--- config.mk ---
export PLATFORM = asap7
export DESIGN_NAME = cache_line_fill_ctrl
export DESIGN_NICKNAME = d
export VERILOG_FILES = /design/src/rtl/cache_line_fill_ctrl.sv
export SDC_FILE = /design/constraint.sdc
export NUM_CORES = 1
export LEC_CHECK = 0
export BUFFER_PORTS_ARGS = -buffer_cell BUFx3_ASAP7_75t_R
export CORE_MARGIN = 0.5
export CORE_UTILIZATION = 35
export CORNER = TC
export CTS_CLUSTER_DIAMETER = 25
export DETAILED_ROUTE_END_ITERATION = 6
export GPL_ROUTABILITY_DRIVEN = 0
export PLACE_DENSITY = 0.67
export SYNTH_ARGS = -nofsm -noshare
export SYNTH_HDL_FRONTEND = slang
export SYNTH_SLANG_ARGS = --single-unit
--- constraint.sdc ---
# times in ps, capacitances in fF
create_clock -name clk -period 465 [get_ports clk]
set_clock_uncertainty 15 [all_clocks]
set_input_delay 46.5 -clock clk [delete_from_list [all_inputs] [get_ports clk]]
set_output_delay 46.5 -clock clk [all_outputs]
set_load 2 [all_outputs]
--- src/rtl/cache_line_fill_ctrl.sv ---
// Cache line fill controller: optional dirty-victim write-back, then a full
// line read from the memory controller's fetch_mem_* ports.
// Optional feature macro: CACHE_FILL_CRIT_WORD_FIRST_EN (critical word first).
module cache_line_fill_ctrl #(
    parameter int unsigned mem_depth  = 32,
    parameter int unsigned data_width = 32,
    parameter int unsigned line_words = 4,
    localparam int unsigned AW = $clog2(mem_depth),
    localparam int unsigned OW = $clog2(line_words)
) (
    input  logic                  clk,
    input  logic                  rst,
    input  logic                  req_valid,
    output logic                  req_ready,
    input  logic [AW-1:0]         req_fill_addr,
    input  logic                  req_wb,
    input  logic [AW-1:0]         req_wb_addr,
    output logic                  victim_ren,
    output logic [OW-1:0]         victim_ridx,
    input  logic [data_width-1:0] victim_rdata,
    output logic                  fill_we,
    output logic [OW-1:0]         fill_idx,
    output logic [data_width-1:0] fill_data,
    output logic [AW-1:0]         fetch_mem_raddr,
    output logic                  fetch_mem_ren,
    input  logic                  fetch_mem_rready,
    input  logic [data_width-1:0] fetch_mem_rdata,
    input  logic                  fetch_mem_rdata_valid,
    output logic [AW-1:0]         fetch_mem_waddr,
    output logic                  fetch_mem_wen,
    output logic [data_width-1:0] fetch_mem_wdata,
    input  logic                  fetch_mem_wready,
    output logic                  done
`ifdef CACHE_FILL_CRIT_WORD_FIRST_EN
    ,
    output logic                  crit_valid
`endif
);

    localparam logic [OW:0]   LineCnt = (OW+1)'(line_words);
    localparam logic [OW-1:0] LastIdx = OW'(line_words - 1);

    typedef enum logic [2:0] {StIdle, StWbLoad, StWbWrite, StFill, StDone} state_e;

    state_e                 state_q, state_d;
    logic [AW-OW-1:0]       fill_line_q, wb_line_q;
    logic [OW-1:0]          start_q;
    logic [OW:0]            ld_cnt_q;   // victim reads issued
    logic                   cap_vld_q;  // victim data arrives this cycle
    logic [OW-1:0]          cap_idx_q;
    logic [OW-1:0]          wcnt_q;     // write handshakes completed
    logic [OW:0]            icnt_q;     // read handshakes issued
    logic [OW-1:0]          rcnt_q;     // read responses received
    logic [data_width-1:0]  line_buf_q [line_words];
    logic [OW-1:0]          rd_word, fill_word, start_d;
    logic                   accept;

    // Low address bits that do not select anything in this configuration.
    logic unused_addr_bits;
`ifdef CACHE_FILL_CRIT_WORD_FIRST_EN
    assign start_d          = req_fill_addr[OW-1:0];
    assign unused_addr_bits = ^req_wb_addr[OW-1:0];
`else
    assign start_d          = '0;
    assign unused_addr_bits = ^{req_wb_addr[OW-1:0], req_fill_addr[OW-1:0]};
`endif

    assign accept    = req_valid && req_ready;
    assign rd_word   = start_q + icnt_q[OW-1:0];
    assign fill_word = start_q + rcnt_q;

    // Next-state and strobe/output decode; data outputs forced to 0 when their strobe is low.
    always_comb begin
        state_d         = state_q;
        req_ready       = 1'b0;
        victim_ren      = 1'b0;
        fetch_mem_ren   = 1'b0;
        fetch_mem_wen   = 1'b0;
        fill_we         = 1'b0;
        done            = 1'b0;
        unique case (state_q)
            StIdle: begin
                req_ready = 1'b1;
                if (req_valid) state_d = req_wb ? StWbLoad : StFill;
            end
            StWbLoad: begin
                victim_ren = (ld_cnt_q < LineCnt);
                if (cap_vld_q && cap_idx_q == LastIdx) state_d = StWbWrite;
            end
            StWbWrite: begin
                fetch_mem_wen = 1'b1;
                if (fetch_mem_wready && wcnt_q == LastIdx) state_d = StFill;
            end
            StFill: begin
                fetch_mem_ren = (icnt_q < LineCnt);
                if (fetch_mem_rdata_valid) begin
                    fill_we = 1'b1;
                    if (rcnt_q == LastIdx) state_d = StDone;
                end
            end
            StDone: begin
                done    = 1'b1;
                state_d = StIdle;
            end
            default: state_d = StIdle;
        endcase
        victim_ridx     = victim_ren ? ld_cnt_q[OW-1:0] : '0;
        fetch_mem_raddr = fetch_mem_ren ? {fill_line_q, rd_word} : '0;
        fetch_mem_waddr = fetch_mem_wen ? {wb_line_q, wcnt_q} : '0;
        fetch_mem_wdata = fetch_mem_wen ? line_buf_q[wcnt_q] : '0;
        fill_idx        = fill_we ? fill_word : '0;
        fill_data       = fill_we ? fetch_mem_rdata : '0;
    end

`ifdef CACHE_FILL_CRIT_WORD_FIRST_EN
    // First returned word of the line is the missed word.
    always_comb begin
        crit_valid = fill_we && (rcnt_q == '0);
    end
`endif

    // State, latched request and progress counters.
    always_ff @(posedge clk or posedge rst) begin
        if (rst) begin
            state_q     <= StIdle;
            fill_line_q <= '0;
            wb_line_q   <= '0;
            start_q     <= '0;
            ld_cnt_q    <= '0;
            cap_vld_q   <= 1'b0;
            cap_idx_q   <= '0;
            wcnt_q      <= '0;
            icnt_q      <= '0;
            rcnt_q      <= '0;
        end else begin
            state_q   <= state_d;
            cap_vld_q <= victim_ren;
            cap_idx_q <= victim_ridx;
            if (accept) begin
                fill_line_q <= req_fill_addr[AW-1:OW];
                wb_line_q   <= req_wb_addr[AW-1:OW];
                start_q     <= start_d;
                ld_cnt_q    <= '0;
                wcnt_q      <= '0;
                icnt_q      <= '0;
                rcnt_q      <= '0;
            end else begin
                if (victim_ren)                         ld_cnt_q <= ld_cnt_q + 1'b1;
                if (fetch_mem_wen && fetch_mem_wready)  wcnt_q   <= wcnt_q + 1'b1;
                if (fetch_mem_ren && fetch_mem_rready)  icnt_q   <= icnt_q + 1'b1;
                if (fill_we)                            rcnt_q   <= rcnt_q + 1'b1;
            end
        end
    end

    // Victim line buffer; deliberately not reset, only written by captures.
    always_ff @(posedge clk) begin
        if (cap_vld_q) line_buf_q[cap_idx_q] <= victim_rdata;
    end

endmodule

==> results of run 1 <==
[cells in the final DEF (no fill, tap or decap), drive strengths merged]
cell type | netlist | routed
BUF | 62 | 314
AOI211 | 1 | 1
OR2 | 1 | 1
AO21 | 129 | 129
XNOR2 | 2 | 2
OR4 | 4 | 4
OA211 | 66 | 66
OR3 | 5 | 5
AND2 | 72 | 72
NOR2 | 106 | 106
DFFHQN | 128 | 128
AND5 | 1 | 1
AOI21 | 2 | 2
INV | 84 | 91
NOR3 | 1 | 1
TIEHI | 1 | 22
NAND2 | 75 | 75
DFFASRHQN | 22 | 22
OA21 | 40 | 40
AND3 | 8 | 8
OR5 | 2 | 2
AND4 | 3 | 3
AO221 | 1 | 1
OAI21 | 3 | 3
[cell families after synthesis]
logic type	Yosys count	synth area share, %
compound gates	242	22.82
xor+xnor	2	0.3052
buf+inv	146	9.585
flops	150	43.45
other cells	1	0.04161
simple gates	278	23.80
[sequential cells by signal, summed over array words and instances (netlist names)]
name	cells
state_q	3
fill_line_q	3
ld_cnt_q	3
wcnt_q	2
rcnt_q	2
cap_vld_q	1
wb_line_q	3
cap_idx_q	2
line_buf_q	128
icnt_q	3
[metal layers]
metal | vias up | GRT usage [%] | wire length (microns) | share of wire (%)
M1 | 3181 | - | - | -
M2 | 3979 | 17.09 | 875 | 42
M3 | 337 | 15.24 | 997 | 48
M4 | 74 | 3.196 | 160 | 7.7
M5 | 0 | 2.185 | 52 | 2.5
M6 | 0 | 0 | 0 | 0
M7 | - | 0 | 0 | 0
[synthesized netlist by cell type, types with 2 or more instances]
cell type / instances
AND3x1: 5
NAND2x1: 74
BUFx2: 26
INVx1: 80
BUFx4f: 2
OAI21x1: 3
NOR2x1: 105
AND4x1: 3
OA211x2: 66
OR3x1: 5
OR4x1: 4
BUFx6f: 21
DFFASRHQNx1: 22
INVx2: 3
OA21x2: 40
BUFx3: 13
DFFHQNx1: 128
AOI21x1: 2
AO21x1: 128
OR5x1: 2
AND3x2: 2
AND2x2: 72
XNOR2x2: 2
[area by class of cell]
cell class	count	area share (%)
Timing Repair Buffer	289	17.74
Multi-Input combinational cell	522	36.84
Tap cell	128	2.788
Tie cell	22	0.7187
Inverter	84	2.799
Sequential cell	150	34.11
Clock inverter	7	0.5336
Clock buffer	25	4.476
[timing repair]
action                    in CTS  in global routing
hold buffers                 103                 14
setup buffers                  0                  0
hold endpoints to repair     163                 27
resized for setup              0                  0
[where the power goes]
group | switching, mW | leakage (nW) | internal, mW
clock | 0.163 | 10.1 | 0.283
sequential | 0.000370 | 31.9 | 0.368
combinational | 0.0255 | 101 | 0.0349
total | 0.189 | 143 | 0.686
[worst max-delay path: stages, from the launching register on]
cell and delay (ps):
DFFASRHQNx1 92, NAND2x1 32, OR2x2 40, INVx3 46
OA21x2 39, BUFx3 21
[metrics by stage]
stage / hold slack (ps) / instance area (sq um) / setup WS (ps)
after floorplan: 34.10 / 106.0 / 202.4
after global placement: 44.06 / 118.7 / 130.0
after detailed placement: 43.31 / 118.7 / 130.6
after CTS: 0.08962 / 132.9 / 36.06
after global routing: 0.5289 / 133.9 / 19.98
final: 5.190 / 133.9 / 38.22
[how the worst min path moves through the flow]
| stage | startpoint | to | cells after the start |
|---|---|---|---|
| CTS | victim_rdata[29] | line_buf_q[0][29] | 4 |
| floorplan | fetch_mem_rready | icnt_q[0] | 1 |
| global placement | icnt_q[2] | icnt_q[2] | 1 |
| global route | victim_rdata[4] | line_buf_q[1][4] | 4 |
| detailed placement | icnt_q[2] | icnt_q[2] | 1 |
| finish | victim_rdata[11] | line_buf_q[0][11] | 4 |
==> reports/qor.csv, run 1 <==
stage,metric,value,unit
place,DP HPWL,1283,microns
detailed_routing,Routed WL,2086,microns
cells_and_area,Post-Layout Cell Count,1227,
setup_path,Critical Path End,fetch_mem_wdata[15],
outcome,outcome,"complete, no violations",
clocking,clock buffer count from CTS,17,
sta,Max Fclk,2343,MHz
detailed_routing,Iteration-0 DRC Markers,178,
sta,final hold vios,0,
power,power consumption,0.8747,mW
detailed_routing,Final ANT Viol Nets,0,
cells_and_area,fin nets,1167,
job,Max Cap Viol,0,
setup_path,Crit path required time,404,ps
synthesis,"Cell Area, Synth",105.1,sq um
setup_path,worst reg2reg path depth,5,
sta,Slew HR,42.18,%
cells_and_area,Finished Core Util,44.84,%
cells_and_area,register area,45.66,sq um
floorplan,DIE WIDTH,18.33,microns
floorplan,Die ar.,336.0,sq um
cells_and_area,fraction of layout cells with a size suffix above 1,46.68,%
setup_path,Reg2Reg Capture Point,line_buf_q[0][23],
setup_path,Crit path arrival time,365,ps
floorplan,io pins,165,
place,# port buffers,160,
sta,unrepaired setup endpoints after global routing,false,
setup_path,flop2flop setup slack,149,ps
global_route,GR Util All Layers,7.717,%
detailed_routing,Pre-antenna DRT Iters,3,
clocking,clk slew on worst S/H paths,17,ps
floorplan,Core Region,298.6,sq um
global_route,total congestion overflow,0,
setup_path,crit path from,state_q[2],
power,total power divided by cell area,6533,nW/um^2
clocking,clock insertion delay at the later pin of the skew report,85,ps
place,placed cells,1078,
detailed_routing,WL/cell,1.700,microns
hold_path,Hold WC Path Type,input port to flop,
setup_path,Worst Path Max Fanout,35,
setup_path,Setup crit start kind,flop,
floorplan,starting density of the core,35.20,%
detailed_routing,vias per inst,6.170,
clocking,Clock Path Buffers,2,
global_route,first-pass GRT wire length,3359,microns
synthesis,top-area cell type share of the netlist area,35.51,%
synthesis,top_reg_cell synth,DFFHQNx1,
floorplan,Placement Rows,64,
detailed_routing,DR DRC count,0,
synthesis,cell count after synthesis,819,
floorplan,die height,18.33,microns
sta,post-route setup TNS,0,ps
synthesis,ranking of synthesized cells by area,"DFFHQNx1, AO21x1, NOR2x1, DFFASRHQNx1, OA211x2",
synthesis,sequential area share after synthesis,43.45,%
detailed_routing,DR vias,7571,
cells_and_area,Area growth syn-to-layout,27.38,%
sta,slew at the pin with the worst max-slew slack,185.0,ps
power,static leakage,143.3,nW
global_route,vias in the first global route,7226,
synthesis,"FF+latch count, synth",150,
sta,"Slew Viols, Final",0,
synthesis,"Avg Cell Area, Syn",0.1283,sq um
clocking,clock sinks,150,
cells_and_area,ANT cells,0,
clocking,# H-tree levels,4,
setup_path,WS Path Type,flop to output port,
clocking,CTS Root Cell,BUFx4,
cells_and_area,Filler cells,1527,
global_route,largest net degree at the start of global routing,67,
sta,Final Cycle Share,91.78,%
cells_and_area,area of the multi-input gates,49.32,sq um
synthesis,Syn. warnings,1,
setup_path,crit end category,output port,
sta,endpoints failing setup,0,
power,Max rail drop VDD,2.403,mV
synthesis,Yosys top cell by area,DFFHQNx1,
sta,Final min period,426.8,ps
setup_path,reg-to-reg critical path startpoint,cap_vld_q,
synthesis,share of synthesized registers carrying an async set or reset,14.67,%
synthesis,count of cell types in the netlist,34,
clocking,CTS tree,done,
No activity file was read; power rests on OpenSTA's default activity.
==> inputs of run 2 (changes only) <==
- PLACE_DENSITY: 0.67 -> not set
- PLACE_DENSITY_LB_ADDON: not set -> 0.2
- SLEW_MARGIN: not set -> 20
==> reports/qor.csv, run 2 (synthesis results as in run 1) <==
stage,metric,value,unit,change
power,Max rail drop VDD,2.204,mV,-8.3%
floorplan,Core Region,298.6,sq um,unchanged
floorplan,Die ar.,336.0,sq um,unchanged
place,DP Worst Slack,130.3,ps,-0.3360 ps
floorplan,io pins,165,,unchanged
sta,endpoints failing setup,0,,unchanged
sta,minimum hold slack,5.130,ps,-0.06065 ps
hold_path,worst hold path startpoint,victim_rdata[28],,
setup_path,reg-to-reg critical path startpoint,state_q[2],,
setup_path,Reg2Reg Capture Point,state_q[1],,
setup_path,Worst Path Max Fanout,35,,unchanged
sta,slew at the pin with the worst max-slew slack,197.0,ps,+11.96 ps
power,total power divided by cell area,6526,nW/um^2,-0.12%
clocking,Clock Path Buffers,2,,unchanged
detailed_routing,Final ANT Viol Nets,0,,unchanged
global_route,total congestion overflow,0,,unchanged
power,power consumption,0.8779,mW,+0.36%
power,static leakage,143.9,nW,+0.43%
cells_and_area,most frequent cells in the layout,"BUFx3, AO21x1, DFFHQNx1",,
clocking,clock buffer count from CTS,17,,unchanged
cells_and_area,Filler cells,1623,,+6.3%
hold_path,Worst Hold Depth,4,,unchanged
global_route,GR Util All Layers,8.048,%,+0.33 points
clocking,postcts setup bufs,0,,unchanged
global_route,largest net degree at the start of global routing,64,,-4.5%
global_route,vias in the first global route,7307,,+1.1%
clocking,clk slew on worst S/H paths,17,ps,about the same
floorplan,Placement Rows,64,,unchanged
cells_and_area,fin nets,1170,,+0.26%
clocking,CTS tree,done,,
global_route,first-pass GRT wire length,3494,microns,+4.0%
setup_path,Crit path required time,404,ps,about the same
place,placed cells,1082,,+0.37%
place,DP HPWL,1308,microns,+2.0%
cells_and_area,Post-Layout Cell Count,1230,,+0.24%
detailed_routing,Routed WL,2154,microns,+3.3%
setup_path,Setup crit start kind,flop,,
sta,post-route setup TNS,0,ps,unchanged
floorplan,DIE WIDTH,18.33,microns,unchanged
clocking,CTS Root Cell,BUFx4,,
cells_and_area,Area growth syn-to-layout,27.99,%,
cells_and_area,fraction of layout cells with a size suffix above 1,46.82,%,+0.15 points
sta,Max Fclk,2357,MHz,+0.58%
sta,Final min period,424.3,ps,-2.477 ps
detailed_routing,WL/cell,1.751,microns,+3.0%
job,Max Cap Viol,0,,unchanged
clocking,clock insertion delay at the later pin of the skew report,84,ps,about the same
detailed_routing,DR DRC count,0,,unchanged
sta,Final Cycle Share,91.25,%,-0.53 points
setup_path,flop2flop setup slack,168,ps,+19 ps
cells_and_area,ANT cells,0,,unchanged
floorplan,die height,18.33,microns,unchanged
sta,final hold vios,0,,unchanged
sta,Slew HR,38.44,%,-3.7 points
outcome,outcome,"complete, no violations",,
place,Post-DP Area,119.1,sq um,+0.39%
setup_path,worst reg2reg path depth,4,,-1
cells_and_area,final instance area,134.5,sq um,+0.48%
hold_path,Hold WC Path Type,input port to flop,,
cells_and_area,Finished Core Util,45.05,%,+0.21 points
clocking,# H-tree levels,4,,unchanged
setup_path,crit end category,output port,,
cells_and_area,"most common cell after layout, fill and taps aside",BUFx3,,
place,# port buffers,160,,unchanged
sta,"Slew Viols, Final",0,,unchanged
cells_and_area,Biggest register,line_buf_q,,
clocking,clock sinks,150,,unchanged
setup_path,Crit path arrival time,363,ps,-2 ps
detailed_routing,DR vias,7605,,+0.45%
detailed_routing,Iteration-0 DRC Markers,206,,+16%
cells_and_area,number of flip-flops in the largest register,128,,unchanged
sta,unrepaired setup endpoints after global routing,false,,
hold_path,Hold Path End,line_buf_q[0][28],,
floorplan,starting density of the core,35.20,%,unchanged
detailed_routing,Pre-antenna DRT Iters,4,,+1
sta,worst setup margin,40.70,ps,+2.477 ps
detailed_routing,vias per inst,6.183,,+0.20%
setup_path,WS Path Type,flop to output port,,
## run 2: changes by cell type in the layout (fill, tap and decap cells not counted), sizes merged
| cell | previous run | this run |
|---|---|---|
| CKINVDC | 0 | 1 |
| BUF | 314 | 317 |
| INV | 91 | 90 |
## run 2: per-layer routing
layer | routed length (microns) | share of wire (%) | GRT usage [%] | vias up
M5 | 44 | 2.0 | 1.944 | 0
M1 | - | - | - | 3187
M3 | 979 | 45 | 15.13 | 338
M4 | 179 | 8.3 | 3.486 | 73
M6 | 0 | 0 | 0 | 0
M7 | 0 | 0 | 0 | -
M2 | 950 | 44 | 18.92 | 4007
## run 2: cell type report
type	instances	area (sq um)	area share [%]
multi-input combinational	522	49.32	36.66
inverter	84	3.747	2.785
clock buffer	25	6.036	4.487
sequential	150	45.66	33.94
clock inverter	7	0.9185	0.6828
tap	128	3.732	2.774
tie	22	0.9623	0.7153
timing repair buffer	292	24.14	17.95
## run 2: report_power, final
part           switching (mW)  internal (mW)  leakage (nW)
Sequential           0.000958          0.368          31.9
Combinational          0.0252         0.0354           102
Clock                   0.162          0.286          10.2
Total                   0.188          0.689           144
## run 2: timing repair
action	CTS	global route
hold buffers	115	1
resized for setup	0	0
hold endpoints to repair	163	1
## run 2: how the worst max path moves through the flow
| stage | cells after the start | end | startpoint |
|---|---|---|---|
| finish | 5 | fetch_mem_wdata[9] | state_q[2] |
| global route | 5 | fetch_mem_wdata[18] | state_q[2] |
| CTS | 5 | fetch_mem_wdata[1] | state_q[2] |
| detailed placement | 5 | fetch_mem_wdata[1] | state_q[2] |
| global placement | 5 | fetch_mem_wdata[1] | state_q[2] |
| floorplan | 6 | fill_data[10] | state_q[1] |
## run 2: worst max-delay path: stages, from the launching register on
cell	delay, ps
DFFASRHQNx1	91
NAND2x1	32
OR2x2	41
INVx3	48
OA21x2	37
BUFx3	20
==> inputs of run 3 (changes only) <==
- CORE_UTILIZATION: 35 -> 45
==> reports/qor.csv, run 3 (synthesis results as in run 1) <==
stage,metric,value,unit,change
cells_and_area,Area growth syn-to-layout,27.13,%,
setup_path,crit end category,output port,,
setup_path,WS Path Type,flop to output port,,
detailed_routing,DR DRC count,0,,unchanged
floorplan,starting density of the core,45.65,%,+10 points
detailed_routing,Iteration-0 DRC Markers,165,,-20%
setup_path,Setup crit start kind,flop,,
floorplan,io pins,165,,unchanged
cells_and_area,number of flip-flops in the largest register,128,,unchanged
global_route,largest net degree at the start of global routing,77,,+20%
hold_path,Hold WC Path Type,input port to flop,,
setup_path,Crit path arrival time,361,ps,-2 ps
clocking,clk slew on worst S/H paths,16,ps,about the same
detailed_routing,WL/cell,1.687,microns,-3.6%
floorplan,Placement Rows,56,,-13%
global_route,total congestion overflow,0,,unchanged
power,Switching Share,21.53,%,+0.081 points
detailed_routing,vias per inst,6.277,,+1.5%
cells_and_area,fin nets,1165,,-0.43%
place,# port buffers,160,,unchanged
global_route,first-pass GRT wire length,3282,microns,-6.1%
power,sequential share of power,42.6,%,+0.6 points
detailed_routing,Pre-antenna DRT Iters,3,,-1
cells_and_area,Biggest register,line_buf_q,,
clocking,CTS Root Cell,BUFx4,,
sta,Final min period,422.2,ps,-2.090 ps
clocking,Clock Path Buffers,2,,unchanged
outcome,outcome,"complete, no violations",,
power,Max rail drop VDD,2.509,mV,+14%
sta,final hold vios,0,,unchanged
sta,Final Cycle Share,90.80,%,-0.45 points
setup_path,critical-path cell list,"NAND2x1, OR2x2, INVx3, OA21x2, BUFx3",,
sta,minimum hold slack,2.548,ps,-2.582 ps
sta,"Slew Viols, Final",0,,unchanged
sta,slew at the pin with the worst max-slew slack,189.9,ps,-7.084 ps
sta,unrepaired setup endpoints after global routing,false,,
sta,Max Fclk,2369,MHz,+0.50%
power,total power divided by cell area,6468,nW/um^2,-0.88%
sta,post-route setup TNS,0,ps,unchanged
setup_path,Crit path required time,404,ps,about the same
clocking,CTS tree,done,,
clocking,clock insertion delay at the later pin of the skew report,84,ps,about the same
setup_path,Crit path largest cell delay,91,ps,about the same
detailed_routing,DR vias,7589,,-0.21%
cells_and_area,fraction of layout cells with a size suffix above 1,46.58,%,-0.24 points
setup_path,Worst Path Max Fanout,35,,unchanged
floorplan,die height,16.28,microns,-11%
power,Cell Int Power,0.6781,mW,-1.7%
job,Max Cap Viol,0,,unchanged
power,Clock Power Share,50.4,%,-0.7 points
floorplan,DIE WIDTH,16.28,microns,-11%
global_route,GR Util All Layers,9.512,%,+1.5 points
cells_and_area,"most common cell after layout, fill and taps aside",BUFx3,,
clocking,# H-tree levels,4,,unchanged
cells_and_area,Filler cells,1305,,-20%
clocking,clock buffer count from CTS,17,,unchanged
detailed_routing,Final ANT Viol Nets,0,,unchanged
cells_and_area,area of the multi-input gates,49.32,sq um,unchanged
setup_path,"Slowest-stage cell, CP",DFFASRHQNx1,,
power,static leakage,142.5,nW,-1.0%
power,Psw,0.1860,mW,-1.2%
floorplan,Core Region,230.2,sq um,-23%
detailed_routing,Routed WL,2040,microns,-5.3%
cells_and_area,ANT cells,0,,unchanged
clocking,hold buffers post-CTS,97,,-16%
clocking,CTS resizes,0,,unchanged
power,Comb power frac,7.0,%,about the same
clocking,clock sinks,150,,unchanged
floorplan,Die ar.,265.1,sq um,-21%
clocking,postcts setup bufs,0,,unchanged
cells_and_area,most frequent cells in the layout,"BUFx3, AO21x1, DFFHQNx1",,
place,DP HPWL,1207,microns,-7.8%
global_route,vias in the first global route,7182,,-1.7%
cells_and_area,register area,45.66,sq um,unchanged
sta,endpoints failing setup,0,,unchanged
sta,Slew HR,40.65,%,+2.2 points
## run 3: changes by cell type in the layout (fill, tap and decap cells not counted), sizes merged
cell     before  now
BUF         317  312
CKINVDC       1    3
INV          90   88
## run 3: metal layers
metal | track usage, % | wire length [microns] | part of all wire, % | vias to the layer above
M4 | 2.608 | 120 | 5.9 | 129
M7 | 0 | 0 | 0 | -
M3 | 18.74 | 982 | 48 | 312
M2 | 22.01 | 861 | 42 | 3971
M1 | - | - | - | 3177
M6 | 0 | 0 | 0 | 0
M5 | 3.177 | 76 | 3.7 | 0
## run 3: worst paths after layout
| path | start | endpoint | slack, ps | cells after the start |
|---|---|---|---|---|
| setup reg to reg | state_q[2] | state_q[1] | 171 | 4 |
| setup / recovery | state_q[2] | fetch_mem_wdata[0] | 43 | 5 |
| hold reg to reg | icnt_q[2] | icnt_q[2] | 44 | 1 |
| min in group asynchronous | rst | wb_line_q[1] | 4 | 3 |
| hold / removal | victim_rdata[18] | line_buf_q[3][18] | 3 | 4 |
| max in group asynchronous | rst | cap_idx_q[0] | 386 | 3 |
## run 3: through the flow
stage | std cells | instance area [sq um] | util (%) | power [mW] | worst slack (ps)
floorplan | 840 | 106.0 | - | 0.4052 | 202.4
global placement | 1063 | 118.2 | 51.32 | 0.4249 | 134.6
detailed placement | 1063 | 118.2 | 51.32 | 0.4251 | 135.3
CTS | 1192 | 132.4 | 57.50 | 0.8664 | 43.84
global route | 1209 | 133.6 | 58.04 | 0.8832 | 30.93
finish | 1209 | 133.6 | 58.04 | 0.8643 | 42.79
## run 3: cell type report
type / instances / area share [%]
Tie cell: 22 / 0.7201
Inverter: 84 / 2.804
Tap cell: 112 / 2.444
Sequential cell: 150 / 34.17
Clock buffer: 25 / 4.375
Clock inverter: 7 / 0.9820
Timing Repair Buffer: 287 / 17.59
Multi-Input combinational cell: 522 / 36.91
## run 3: power groups by stage
| stage | clock [mW] | sequential, mW | combinational (mW) |
|---|---|---|---|
| 2_1_floorplan | 0 | 0.380 | 0.0249 |
| 3_3_place_gp | 0 | 0.380 | 0.0447 |
| 3_5_place_dp | 0 | 0.380 | 0.0448 |
| 4_1_cts | 0.439 | 0.368 | 0.0584 |
| 5_1_grt | 0.452 | 0.367 | 0.0641 |
| 6_report | 0.435 | 0.368 | 0.0608 |
## run 3: worst max-delay path, delay by kind of cell (launching register included)
kind	cells	cell delay, ps
AO/OA/AOI/OAI	1	38
buffers and inverters	2	67
flip-flops	1	91
AND/OR/NAND/NOR	2	70
